`src/rtl/rd_check_scheduler.sv`:
```
// Read-phase scheduler: splits a byte-range test request into Avalon-MM read bursts,
// hands one check descriptor per accepted burst to the compare block and gathers results.
// Optional build macro RD_CHECK_TIMEOUT_EN adds a completion watchdog and timeout_o.
module rd_check_scheduler #(
   parameter int AMM_DATA_W      = 128,
   parameter int ADDR_W          = 32,
   parameter int AMM_BURST_W     = 11,
   parameter int MAX_OUTSTANDING = 4,
`ifdef RD_CHECK_TIMEOUT_EN
   parameter int TIMEOUT_CYCLES  = 1024,
`endif
   localparam int BYTE_PER_WORD  = AMM_DATA_W / 8,
   localparam int BYTE_ADDR_W    = $clog2(BYTE_PER_WORD),
   localparam int AMM_ADDR_W     = ADDR_W - BYTE_ADDR_W
) (
   input  logic                   clk_i,
   input  logic                   rst_i,
   input  logic                   start_i,
   input  logic [ADDR_W-1:0]      start_addr_i,
   input  logic [ADDR_W-1:0]      length_i,
   input  logic [AMM_BURST_W-1:0] max_burst_i,
   input  logic [7:0]             data_ptrn_i,
   output logic                   busy_o,
   output logic                   done_o,
   output logic                   error_o,
   output logic [AMM_ADDR_W-1:0]  error_address_o,
`ifdef RD_CHECK_TIMEOUT_EN
   output logic                   timeout_o,
`endif
   output logic                   amm_read_o,
   output logic [AMM_ADDR_W-1:0]  amm_address_o,
   output logic [AMM_BURST_W-1:0] amm_burstcount_o,
   input  logic                   amm_waitrequest_i,
   output logic                   valid_cmp_en_o,
   output logic [BYTE_ADDR_W-1:0] start_offset_o,
   output logic [BYTE_ADDR_W-1:0] end_offset_o,
   output logic [AMM_ADDR_W-1:0]  address_o,
   output logic [AMM_BURST_W-1:0] burst_count_o,
   output logic [7:0]             data_ptrn_o,
   input  logic                   check_valid_i,
   input  logic                   check_result_i,
   input  logic [AMM_ADDR_W-1:0]  error_address_i
);

   localparam int OUT_W = $clog2(MAX_OUTSTANDING + 1);
   localparam int WL_W  = AMM_ADDR_W + 1;
   localparam logic [OUT_W-1:0] OUT_MAX = OUT_W'(MAX_OUTSTANDING);

   typedef enum logic [2:0] {S_IDLE, S_CALC, S_ISSUE, S_DRAIN, S_DONE} state_t;

   state_t                 state_reg, state_next;
   logic [ADDR_W-1:0]      start_addr_reg, length_reg;
   logic [AMM_BURST_W-1:0] max_burst_reg;
   logic [7:0]             ptrn_reg;
   logic [BYTE_ADDR_W-1:0] last_off_reg;
   logic [WL_W-1:0]        words_left_reg;
   logic [AMM_ADDR_W-1:0]  cur_addr_reg;
   logic                   first_burst_reg;
   logic [OUT_W-1:0]       outstanding_reg;
   logic                   error_reg;
   logic [AMM_ADDR_W-1:0]  error_addr_reg;

   logic [ADDR_W-1:0]      last_byte;
   logic [AMM_ADDR_W-1:0]  first_word, last_word, word_span;
   logic [AMM_BURST_W-1:0] burst_len;
   logic                   final_burst, present, accept, start_accept;
   logic                   check_dec, check_fail;
   logic                   timeout_hit;
   logic [AMM_ADDR_W-1:0]  oldest_addr;

   // Last byte wraps modulo 2^ADDR_W, so the word span is taken modulo the word space.
   assign last_byte    = start_addr_reg + length_reg - ADDR_W'(1);
   assign first_word   = start_addr_reg[ADDR_W-1:BYTE_ADDR_W];
   assign last_word    = last_byte[ADDR_W-1:BYTE_ADDR_W];
   assign word_span    = last_word - first_word;

   always_comb begin
      burst_len = max_burst_reg;
      if (words_left_reg < WL_W'(max_burst_reg))
         burst_len = words_left_reg[AMM_BURST_W-1:0];
   end

   assign final_burst  = (words_left_reg == WL_W'(burst_len));
   assign present      = (state_reg == S_ISSUE) && (outstanding_reg < OUT_MAX) && !error_reg;
   assign accept       = present && !amm_waitrequest_i;
   assign start_accept = (state_reg == S_IDLE) && start_i;
   assign check_dec    = check_valid_i && (outstanding_reg != '0);
   assign check_fail   = check_dec && !check_result_i;

   always_comb begin
      state_next = state_reg;
      case (state_reg)
         S_IDLE:  if (start_i) state_next = (length_i == '0) ? S_DONE : S_CALC;
         S_CALC:  state_next = S_ISSUE;
         S_ISSUE: if (error_reg || (accept && final_burst)) state_next = S_DRAIN;
         S_DRAIN: if (outstanding_reg == '0) state_next = S_DONE;
         S_DONE:  state_next = S_IDLE;
         default: state_next = S_IDLE;
      endcase
      if (timeout_hit) state_next = S_DONE;
   end

   always_ff @(posedge clk_i) begin
      if (rst_i) begin
         state_reg       <= S_IDLE;
         start_addr_reg  <= '0;
         length_reg      <= '0;
         max_burst_reg   <= '0;
         ptrn_reg        <= '0;
         last_off_reg    <= '0;
         words_left_reg  <= '0;
         cur_addr_reg    <= '0;
         first_burst_reg <= 1'b0;
         outstanding_reg <= '0;
         error_reg       <= 1'b0;
         error_addr_reg  <= '0;
      end else begin
         state_reg <= state_next;
         if (start_accept) begin
            start_addr_reg <= start_addr_i;
            length_reg     <= length_i;
            max_burst_reg  <= (max_burst_i == '0) ? AMM_BURST_W'(1) : max_burst_i;
            ptrn_reg       <= data_ptrn_i;
            error_reg      <= 1'b0;
            error_addr_reg <= '0;
         end
         if (state_reg == S_CALC) begin
            cur_addr_reg    <= first_word;
            words_left_reg  <= {1'b0, word_span} + WL_W'(1);
            last_off_reg    <= last_byte[BYTE_ADDR_W-1:0];
            first_burst_reg <= 1'b1;
         end
         if (accept) begin
            cur_addr_reg    <= cur_addr_reg + AMM_ADDR_W'(burst_len);
            words_left_reg  <= words_left_reg - WL_W'(burst_len);
            first_burst_reg <= 1'b0;
         end
         if (timeout_hit)
            outstanding_reg <= '0;
         else if (accept && !check_dec)
            outstanding_reg <= outstanding_reg + OUT_W'(1);
         else if (!accept && check_dec)
            outstanding_reg <= outstanding_reg - OUT_W'(1);
         // Only the first failure of a test is recorded.
         if (check_fail && !error_reg) begin
            error_reg      <= 1'b1;
            error_addr_reg <= error_address_i;
         end else if (timeout_hit && !error_reg) begin
            error_reg      <= 1'b1;
            error_addr_reg <= oldest_addr;
         end
      end
   end

`ifdef RD_CHECK_TIMEOUT_EN
   localparam int PTR_W = (MAX_OUTSTANDING > 1) ? $clog2(MAX_OUTSTANDING) : 1;
   localparam int TO_W  = $clog2(TIMEOUT_CYCLES + 1);

   logic [AMM_ADDR_W-1:0] burst_addr_mem [MAX_OUTSTANDING];
   logic [PTR_W-1:0]      wr_ptr_reg, rd_ptr_reg;
   logic [TO_W-1:0]       to_cnt_reg;
   logic                  timeout_reg;

   function automatic logic [PTR_W-1:0] ptr_inc(input logic [PTR_W-1:0] p);
      return (p == PTR_W'(MAX_OUTSTANDING - 1)) ? '0 : p + PTR_W'(1);
   endfunction

   // Burst addresses in issue order; checks complete in the same order.
   always_ff @(posedge clk_i) begin
      if (accept) burst_addr_mem[wr_ptr_reg] <= cur_addr_reg;
   end

   assign oldest_addr = burst_addr_mem[rd_ptr_reg];
   assign timeout_hit = (outstanding_reg != '0) && !check_valid_i &&
                        (to_cnt_reg == TO_W'(TIMEOUT_CYCLES - 1));
   assign timeout_o   = timeout_reg;

   always_ff @(posedge clk_i) begin
      if (rst_i) begin
         wr_ptr_reg  <= '0;
         rd_ptr_reg  <= '0;
         to_cnt_reg  <= '0;
         timeout_reg <= 1'b0;
      end else begin
         if (start_accept)     timeout_reg <= 1'b0;
         else if (timeout_hit) timeout_reg <= 1'b1;
         if (start_accept || timeout_hit) begin
            wr_ptr_reg <= '0;
            rd_ptr_reg <= '0;
         end else begin
            if (accept)    wr_ptr_reg <= ptr_inc(wr_ptr_reg);
            if (check_dec) rd_ptr_reg <= ptr_inc(rd_ptr_reg);
         end
         if (check_valid_i || (outstanding_reg == '0) || timeout_hit)
            to_cnt_reg <= '0;
         else
            to_cnt_reg <= to_cnt_reg + TO_W'(1);
      end
   end
`else
   assign timeout_hit = 1'b0;
   assign oldest_addr = '0;
`endif

   assign busy_o           = (state_reg == S_CALC) || (state_reg == S_ISSUE) || (state_reg == S_DRAIN);
   assign done_o           = (state_reg == S_DONE);
   assign error_o          = error_reg;
   assign error_address_o  = error_addr_reg;
   assign amm_read_o       = present;
   assign amm_address_o    = present ? cur_addr_reg : '0;
   assign amm_burstcount_o = present ? burst_len : '0;
   assign valid_cmp_en_o   = accept;
   assign start_offset_o   = (accept && first_burst_reg) ? start_addr_reg[BYTE_ADDR_W-1:0] : '0;
   assign end_offset_o     = accept ? (final_burst ? last_off_reg : '1) : '0;
   assign address_o        = accept ? cur_addr_reg : '0;
   assign burst_count_o    = accept ? burst_len : '0;
   assign data_ptrn_o      = accept ? ptrn_reg : '0;

endmodule
```
`config.mk`:
```
export PLATFORM = ihp-sg13g2
export DESIGN_NAME = rd_check_scheduler
export DESIGN_NICKNAME = d
export VERILOG_FILES = /design/src/rtl/rd_check_scheduler.sv
export SDC_FILE = /design/constraint.sdc
export NUM_CORES = 1
export LEC_CHECK = 0
export ABC_AREA = 1
export BUFFER_PORTS_ARGS = -buffer_cell sg13g2_buf_2
export CAP_MARGIN = 20
export CELL_PAD_IN_SITES_DETAIL_PLACEMENT = 1
export CELL_PAD_IN_SITES_GLOBAL_PLACEMENT = 1
export CORE_MARGIN = 25
export CORE_UTILIZATION = 47
export DETAILED_ROUTE_END_ITERATION = 6
export GPL_TIMING_DRIVEN = 0
export PLACE_DENSITY_LB_ADDON = 0.12
export SYNTH_ARGS = -nofsm -noshare
export SYNTH_HDL_FRONTEND = slang
export SYNTH_SLANG_ARGS = --single-unit
```
`constraint.sdc`:
```
create_clock -name clk_i -period 9.4 [get_ports clk_i]
set_clock_uncertainty 0.1 [all_clocks]
set_input_delay 0.47 -clock clk_i [delete_from_list [all_inputs] [get_ports clk_i]]
set_output_delay 0.47 -clock clk_i [all_outputs]
set_load 0.01 [all_outputs]
```
==> impl_results.md, run 1 <==
* Status: finished, violations left
* Failing checks: max-fanout violations
* Initial Util at 48.0%
* Register-to-Register Path Depth at 35
* Vert. Die Dim at 277 um
* Placed cell area at 28300 um2
* Via-to-Cell Ratio at 5.95
* Avg Cell Area, Syn at 12.1 um2
* Compound-Gate Fraction of Synth Area at 19.7%
* Dpl hpwl at 66600 um
* Max_slew headroom at 73.5%
* TritonCTS clock tree: built
* Final TNS setup at 0 ps
* Net count, final at 2672
* Reg clk slew, reported paths at 30 ps
* Wire per inst at 31.0 um
* CTS hold repair buffers at 0
* Clock latency on the worst-skew pair at 380 ps
* Crit-path leading delay family: simple AND/OR/NAND/NOR gates
* Seq/Total Area, Yosys at 36.3%
* First-pass GRT wire length at 116000 um
* RSZ-0062 raised after global routing: false
* Post CTS Setup Buffer Count at 0
* Max clock buf depth at 3
* Final Cell Area at 29900 um2
* Post-synthesis cell count at 2004
* Final Max Tran Viols at 0
* Drt pass-1 iters at 5
* Number of antenna violations at the first check in global routing at 0
* Root Driver: buf_8
* Simple logic cell fraction of the synthesized area at 28.4%
* ANT nets after route at 0
* Mux contribution to synthesized area at 0%
* Final min period at 4500 ps
* Sink Count at 180
* Crit-path max cell delay at 240 ps
* Final period util at 47.9%
* Ys Warns at 1
* RR Startpoint: words_left_reg[22]$_SDFFE_PP0P_
* Tot GR Track Use at 13.3%
* Largest family of logic cells by synthesized area: simple AND/OR/NAND/NOR gates
* Die area at 76900 um2
* Slowest CP cell: nor3_1
* CP Buf/Inv Count at 6
* Total gr overflow at 0
* XOR/XNOR Fraction of Synth Area at 5.14%
* Largest net degree at the start of global routing at 17
* Most frequent cells in the layout: 281 x nor2_1, 268 x inv_1, 262 x nand2_1
* Most used cell, CP: nand2_1
* Max-cap violations at 0
* Synth Cell Area at 24300 um2
* Worst-Margin Slew at 665 ps
* Core Box Area at 50500 um2
* Routed wire length at 79500 um
* # Taps at 0
* Min-delay worst type: input port to flop
* Worst Hold Launch: start_addr_i[4]
* Vias in the first global route at 15500
* Antenna diodes at 0
* R2R Path End: cur_addr_reg[24]$_SDFFE_PP0P_
* Hold Violations, Final at 0
* Buffers on Ports at 243
* Most common cell after layout, fill and taps aside: nor2_1
* Layout overhead on the synthesized area at 23.2%
* Gpl congestion at 0.566
* Startpoint Class: flop
* I/O pins at 244
* CTS H-tree lvls at 5
* Req. time, crit path at 9560 ps
* # rows at 59
* DR iter-0 viols at 986
* Num CTS Buffers at 49
* Final setup fails at 0
* Internal reg-to-reg setup slack at 4900 ps
* Crit. End Element: flop
* DR vias at 15300
* DR DRC count at 0
* Max FO, Critical Path at 8
* Crit Path Class: flop to flop
* Worst Hold Path EP: start_addr_reg[4]$_SDFFE_PP0P_
* Post-synth cell types at 33
* Hold path depth at 3
* Register bit total from synthesis at 180
* Die Width at 277 um
* Max-fanout violation count at 1
* Share of layout cells above drive strength 1 at 14.7%
* Max Freq at 222 MHz
* CP arrival at 4660 ps
* PostCTS Resize Cnt at 0
synthesized netlist by cell type:
cell type | n | share of area, %
buf_4 | 2 | 0.12
and2_1 | 12 | 0.45
nor2b_2 | 8 | 0.42
nor4_1 | 16 | 0.72
nor2_1 | 281 | 8.4
nand2b_1 | 30 | 1.1
nor3_1 | 27 | 1.0
nand3_1 | 108 | 4.0
xor2_1 | 38 | 2.3
nor2b_1 | 35 | 1.3
nand2_2 | 31 | 1.4
nor2_2 | 17 | 0.76
buf_8 | 4 | 0.39
a221oi_1 | 18 | 1.1
a21oi_1 | 237 | 8.9
o21ai_1 | 174 | 6.5
a21o_1 | 6 | 0.31
inv_2 | 8 | 0.24
and3_1 | 1 | 0.052
nand3b_1 | 7 | 0.37
buf_1 | 111 | 3.3
a21oi_2 | 3 | 0.18
nor4_2 | 1 | 0.090
xnor2_1 | 48 | 2.9
buf_2 | 5 | 0.19
dfrbpq_1 | 180 | 36
tiehi | 1 | 0.030
a22oi_1 | 62 | 2.8
nand4_1 | 9 | 0.40
nand2_1 | 262 | 7.8
buf_16 | 1 | 0.19
inv_1 | 256 | 5.7
inv_4 | 5 | 0.22
routing by layer:
metal,part of all wire (%),global-route usage (%),wire [um]
Metal5,0.35,0.125,275
Metal4,5.3,0.881,4190
Metal3,44,21.3,35100
Metal2,50,32.0,39900
metrics by stage:
step                utilization, %  setup slack [ps]  cells  hold WS, ps
floorplan                        -              5840   2183          169
global placement              55.0              5320   2426          181
detailed placement            56.1              5030   2504          185
CTS                           59.2              4990   2565          143
global route                  59.2              4430   2565          133
finish                        59.2              4900   2565          161
how the worst max path moves through the flow:
stage | end | slack, ps | start | cells past startpoint
3_3_place_gp | cur_addr_reg[27]$_SDFFE_PP0P_ | 5320 | words_left_reg[22]$_SDFFE_PP0P_ | 33
4_1_cts | cur_addr_reg[24]$_SDFFE_PP0P_ | 4990 | words_left_reg[22]$_SDFFE_PP0P_ | 35
2_1_floorplan | words_left_reg[27]$_SDFFE_PP0P_ | 5840 | length_reg[1]$_SDFFE_PP0P_ | 43
6_report | cur_addr_reg[24]$_SDFFE_PP0P_ | 4900 | words_left_reg[22]$_SDFFE_PP0P_ | 35
3_5_place_dp | cur_addr_reg[24]$_SDFFE_PP0P_ | 5030 | words_left_reg[22]$_SDFFE_PP0P_ | 35
5_1_grt | cur_addr_reg[24]$_SDFFE_PP0P_ | 4430 | words_left_reg[22]$_SDFFE_PP0P_ | 35
cell type report:
class | count | area (um2)
Fill cell | 3869 | 20600
Buffer | 123 | 1020
Clock inverter | 12 | 65.3
Clock buffer | 49 | 1500
Timing Repair Buffer | 321 | 2770
Sequential cell | 180 | 8820
Inverter | 269 | 1510
Tie cell | 180 | 1310
Multi-Input combinational cell | 1431 | 12900
logic make-up after synthesis:
logic type,count (synthesis)
simple gates,845
flops,180
buf+inv,392
other cells,1
compound gates,500
xor+xnor,86
worst min-delay path, delay by kind of cell:
family                 cells  cell delay (ps)
buffers and inverters      2               90
AO/OA/AOI/OAI              1               50
Power of run 1 is not shown: default switching activity piles up to over one toggle a cycle in this logic, so the estimate is an artifact.
==> run 2, diff against run 1 <==
CORE_UTILIZATION = 40   (was 47)
clock period = 4 ns   (was 9.4 ns; I/O delays follow)
==> run 2 against run 1 <==
Effect of this change: the flow finishes with violations (max-fanout violations, negative setup slack); routed wire length rose by 12%; design area rose by 9.8%; via count rose by 5.9%; non-clock buffer count rose by 207; hold slack got worse by 88 ps; global-route usage fell by 0.53 points; sequential share of layout area fell by 2.6 points; flip-flop and latch count did not move; final cell count rose by 8.1%; worst setup slack got worse by 5100 ps; register-to-register slack got worse by 5100 ps; critical path type unchanged; largest cell class unchanged.
==> impl_results.md, run 2 (same netlist as run 1, synthesis figures left out) <==
* Net count, final at 2879 (was 2672)
* Dpl hpwl at 69500 um (was 66600 um)
* Req. time, crit path at 4160 ps (was 9560 ps)
* TritonCTS clock tree: built (unchanged)
* Clock latency on the worst-skew pair at 390 ps (was 380 ps)
* First-pass GRT wire length at 127000 um (was 116000 um)
* Max FO, Critical Path at 7 (was 8)
* Antenna diodes at 0 (unchanged)
* Hold WS at 73.6 ps (was 161 ps)
* Max-fanout violation count at 1 (unchanged)
* Tot GR Track Use at 12.8% (was 13.3%)
* Multi-input logic area at 13200 um2 (was 12900 um2)
* FF+latch area at 8840 um2 (was 8820 um2)
* Initial Util at 40.8% (was 48.0%)
* Share of layout cells above drive strength 1 at 17.5% (was 14.7%)
* Most frequent cells in the layout: 273 x buf_1, 261 x nor2_1, 256 x inv_1, 256 x buf_2, 230 x nand2_1 (was 281 x nor2_1, 268 x inv_1, 262 x nand2_1)
* Most used cell, CP: nand2_2 (was nand2_1)
* Final Max Tran Viols at 0 (unchanged)
* Max clock buf depth at 3 (unchanged)
* RSZ-0062 raised after global routing: true (was false)
* Vias in the first global route at 16200 (was 15500)
* Num CTS Buffers at 49 (unchanged)
* DR vias at 16200 (was 15300)
* Reg clk slew, reported paths at 30 ps (about the same)
* Layout overhead on the synthesized area at 35.3% (was 23.2%)
* Most common cell after layout, fill and taps aside: buf_1 (was nor2_1)
* CP arrival at 4360 ps (was 4660 ps)
* Worst-Margin Slew at 738 ps (was 665 ps)
* Sink Count at 180 (unchanged)
* Max Freq at 238 MHz (was 222 MHz)
* Number of antenna violations at the first check in global routing at 0 (unchanged)
* Root Driver: buf_8 (unchanged)
* Crit. End Element: flop (unchanged)
* Startpoint Class: flop (unchanged)
* Wire per inst at 32.2 um (was 31.0 um)
* Final worst slack at -205 ps (was 4900 ps)
* Gpl congestion at 0.558 (was 0.566)
* Vert. Die Dim at 296 um (was 277 um)
* Via-to-Cell Ratio at 5.83 (was 5.95)
* Min-delay worst type: input port to flop (unchanged)
* Final period util at 105% (was 47.9%)
* # rows at 64 (was 59)
* Status: finished, violations left (unchanged)
* Die area at 87800 um2 (was 76900 um2)
* Crit-path max cell delay at 200 ps (was 240 ps)
* Buffers on Ports at 243 (unchanged)
* Max-cap violations at 0 (unchanged)
* Number of fill cells at 4476 (was 3869)
* # Taps at 0 (unchanged)
* Total gr overflow at 0 (unchanged)
* Max_slew headroom at 70.6% (was 73.5%)
* Core Box Area at 59500 um2 (was 50500 um2)
* Routed wire length at 89100 um (was 79500 um)
* ANT nets after route at 0 (unchanged)
* Final setup fails at 5 (was 0)
* Largest net degree at the start of global routing at 17 (unchanged)
* Final min period at 4200 ps (was 4500 ps)
* Drt pass-1 iters at 5 (unchanged)
* DR iter-0 viols at 1043 (was 986)
* CTS H-tree lvls at 5 (unchanged)
* Hold Violations, Final at 0 (unchanged)
* DR DRC count at 0 (unchanged)
* Failing checks: max-fanout violations, negative setup slack (was max-fanout violations)
* I/O pins at 244 (unchanged)
* Crit Path Class: flop to flop (unchanged)
* Slowest CP cell: nand3_1 (was nor3_1)
* Die Width at 296 um (was 277 um)
[run 2: timing repair]
action | CTS | global route
gates cloned | 0 | 0
hold endpoints to repair | 112 | 0
resized for setup | 15 | 96
pin swaps | 17 | 75
setup buffers | 8 | 89
hold buffers | 112 | 0
endpoints found under the setup margin | 26 | 42
[run 2: cell type report]
type	instances	share of cell area (%)
Buffer	121	3.09
Clock buffer	49	4.58
Clock inverter	12	0.199
Inverter	269	4.67
Multi-Input combinational cell	1431	40.3
Sequential cell	180	26.9
Tie cell	180	3.98
Timing Repair Buffer	530	16.3
[run 2: path summary, 6_finish.rpt]
kind / from / end / slack, ps / depth (start not counted)
setup / recovery: start_addr_reg[4]$_SDFFE_PP0P_ / words_left_reg[27]$_SDFFE_PP0P_ / -200 / 40
hold / removal: rst_i / cur_addr_reg[13]$_SDFFE_PP0P_ / 70 / 4
setup reg to reg: start_addr_reg[4]$_SDFFE_PP0P_ / words_left_reg[27]$_SDFFE_PP0P_ / -200 / 40
hold reg to reg: ptrn_reg[1]$_SDFFE_PP0P_ / ptrn_reg[1]$_SDFFE_PP0P_ / 190 / 2
[run 2: per-stage QoR]
stage	setup slack (ps)	instance area (um2)	utilization [%]	TNS, ps	cells
4_1_cts	-137	31900	53.6	-273	2685
2_1_floorplan	438	25600	-	0	2183
5_1_grt	-482	32800	55.2	-3350	2772
3_3_place_gp	-156	27800	46.7	-487	2426
6_report	-205	32800	55.2	-703	2772
3_5_place_dp	-400	28300	47.7	-4620	2504
[run 2: per-layer routing]
| metal | wire length (um) | share of wire (%) | track usage [%] |
|---|---|---|---|
| Metal4 | 4270 | 4.8 | 1.08 |
| Metal3 | 38100 | 43 | 20.2 |
| Metal5 | 47 | 0.053 | 0 |
| Metal2 | 46700 | 52 | 31.0 |
[run 2: critical path: cells and delay by family, from the launching register on]
family,cells,cell delay (ps)
DFF,1,180
AOI/OAI and AO/OA,2,150
buffers and inverters,3,310
xor gates and xnor gates,2,300
and+or+nand+nor,33,3020
Power of run 2 is left out for the same reason.
==> run 3, diff against run 2 <==
CORE_ASPECT_RATIO = 1.1   (was not set)
==> run 3 against run 2 <==
Effect of this change: the run still ends with max-fanout violations, negative setup slack unresolved; sequential share of layout area hardly changed; via count is 0.31% higher; register-to-register slack better by 200 ps; critical path depth is 1 lower; maximum frequency is 5.1% higher; design area hardly changed; die area hardly changed; global-route usage hardly changed; count of clock-buffer cells in the layout stayed put.
==> impl_results.md, run 3 (same netlist as run 1, synthesis figures left out) <==
* Max FO, Critical Path at 3 (was 7)
* Number of antenna violations at the first check in global routing at 0 (unchanged)
* RR Startpoint: length_reg[1]$_SDFFE_PP0P_ (was start_addr_reg[4]$_SDFFE_PP0P_)
* Number of fill cells at 4444 (was 4476)
* Drt pass-1 iters at 5 (unchanged)
* TritonCTS clock tree: built (unchanged)
* Via-to-Cell Ratio at 5.86 (was 5.83)
* Num CTS Buffers at 49 (unchanged)
* Max Freq at 250 MHz (was 238 MHz)
* Clock latency on the worst-skew pair at 380 ps (was 390 ps)
* Max clock buf depth at 3 (unchanged)
* Initial Util at 40.9% (was 40.8%)
* Die Width at 285 um (was 296 um)
* Routed wire length at 88600 um (was 89100 um)
* Cell depth of the worst setup path at 39 (was 40)
* Pre-CTS WS at -315 ps (was -400 ps)
* Final period util at 100% (was 105%)
* # Taps at 0 (unchanged)
* Metal2 WL at 45900 um (was 46700 um)
* Die area at 87800 um2 (about the same)
* Dpl hpwl at 69000 um (was 69500 um)
* Final min period at 4000 ps (was 4200 ps)
* Layout overhead on the synthesized area at 35.4% (was 35.3%)
* First-pass GRT wire length at 125000 um (was 127000 um)
* Share of layout cells above drive strength 1 at 17.9% (was 17.5%)
* Most used cell, CP: nand2_2 (unchanged)
* Reg clk slew, reported paths at 30 ps (about the same)
* Max_slew headroom at 71.0% (was 70.6%)
* Status: finished, violations left (unchanged)
* Crit-path leading delay family: simple AND/OR/NAND/NOR gates (unchanged)
* Final Max Tran Viols at 0 (unchanged)
* DR DRC count at 0 (unchanged)
* CP Buf/Inv Count at 2 (was 3)
* Hold path depth at 5 (was 4)
* Multi-input logic area at 13300 um2 (was 13200 um2)
* Crit-path max cell delay at 200 ps (about the same)
* Max-cap violations at 0 (unchanged)
* Final setup fails at 1 (was 5)
* Slowest CP cell: dfrbpq_2 (was nand3_1)
* Vert. Die Dim at 308 um (was 296 um)
* I/O pins at 244 (unchanged)
* DR top layer: Metal5 (unchanged)
* Register-to-Register Path Depth at 39 (was 40)
* Worst-Margin Slew at 727 ps (was 738 ps)
* # rows at 67 (was 64)
* DR WL Metal3 at 37600 um (was 38100 um)
* Hold Violations, Final at 0 (unchanged)
* Min-delay worst type: input port to flop (unchanged)
* Root Driver: buf_8 (unchanged)
* Vias in the first global route at 16100 (was 16200)
* Core Box Area at 59300 um2 (was 59500 um2)
* Crit Path Class: flop to flop (unchanged)
* FF+latch area at 8830 um2 (was 8840 um2)
* ANT nets after route at 0 (unchanged)
* DR vias at 16200 (about the same)
* Antenna diodes at 0 (unchanged)
* CTS H-tree lvls at 5 (unchanged)
* Req. time, crit path at 4160 ps (about the same)
* Gpl congestion at 0.571 (was 0.558)
* Tot GR Track Use at 12.7% (was 12.8%)
* CP arrival at 4160 ps (was 4360 ps)
* Startpoint Class: flop (unchanged)
* CP Launch Point: length_reg[1]$_SDFFE_PP0P_ (was start_addr_reg[4]$_SDFFE_PP0P_)
* Most common cell after layout, fill and taps aside: buf_1 (unchanged)
* RSZ-0062 raised after global routing: true (unchanged)
* Metal4 WL post-DR at 4930 um (was 4270 um)
* Wire per inst at 32.0 um (was 32.2 um)
* Net count, final at 2875 (was 2879)
* Most frequent cells in the layout: 268 x buf_1, 264 x nor2_1, 261 x inv_1 (was 273 x buf_1, 261 x nor2_1, 256 x inv_1, 256 x buf_2, 230 x nand2_1)
* Final TNS setup at -1.93 ps (was -703 ps)
* Max-fanout violation count at 1 (unchanged)
* Failing checks: max-fanout violations, negative setup slack (unchanged)
* Buffers on Ports at 243 (unchanged)
* Crit. End Element: flop (unchanged)
* Largest net degree at the start of global routing at 17 (unchanged)
* Total gr overflow at 0 (unchanged)
* DR iter-0 viols at 1052 (was 1043)
* Sink Count at 180 (unchanged)
* Worst Hold Launch: check_result_i (was rst_i)
* Final worst slack at -1.93 ps (was -205 ps)
==> run 3: worst min-delay path: stages <==
cell and delay [ps]:
buf_2 50, nor3_1 70, buf_1 110, a22oi_1 90
nor2_1 40
==> run 3: final cells by class <==
class	count	share of cell area, %
Timing Repair Buffer	525	16.2
Sequential cell	180	26.9
Tie cell	180	3.98
Buffer	122	3.13
Clock buffer	49	4.58
Inverter	269	4.62
Clock inverter	12	0.199
Multi-Input combinational cell	1431	40.5
==> run 3: timing repair <==
item                       CTS  global route
pin swaps                   12            74
gates resized for setup     12           109
hold endpoints to repair   112             0
setup buffers               10            83
setup endpoints to repair   22            54
hold buffers               113             0
==> run 3: routing by layer <==
| metal | vias to the layer above | GRT usage (%) |
|---|---|---|
| Metal5 | - | 0.0235 |
| Metal4 | 6 | 0.680 |
| Metal3 | 539 | 19.8 |
| Metal2 | 7670 | 31.8 |
| Metal1 | 8002 | - |
==> run 3: worst paths after layout <==
path / to / slack (ps)
hold / removal: error_address_o[4]$_SDFFE_PP0P_ / 130
setup / recovery: words_left_reg[28]$_SDFFE_PP0P_ / -2
hold reg to reg: ptrn_reg[2]$_SDFFE_PP0P_ / 190
setup reg to reg: words_left_reg[28]$_SDFFE_PP0P_ / -2
==> run 3: through the flow <==
stage / std cells / instance area, um2 / utilization (%) / hold slack, ps
global route: 2768 / 32900 / 55.4 / 107
floorplan: 2183 / 25600 / - / 169
detailed placement: 2504 / 28300 / 47.8 / 184
CTS: 2688 / 31900 / 53.7 / 74.8
global placement: 2426 / 27800 / 46.8 / 181
finish: 2768 / 32900 / 55.4 / 129
Power of run 3 is left out for the same reason.
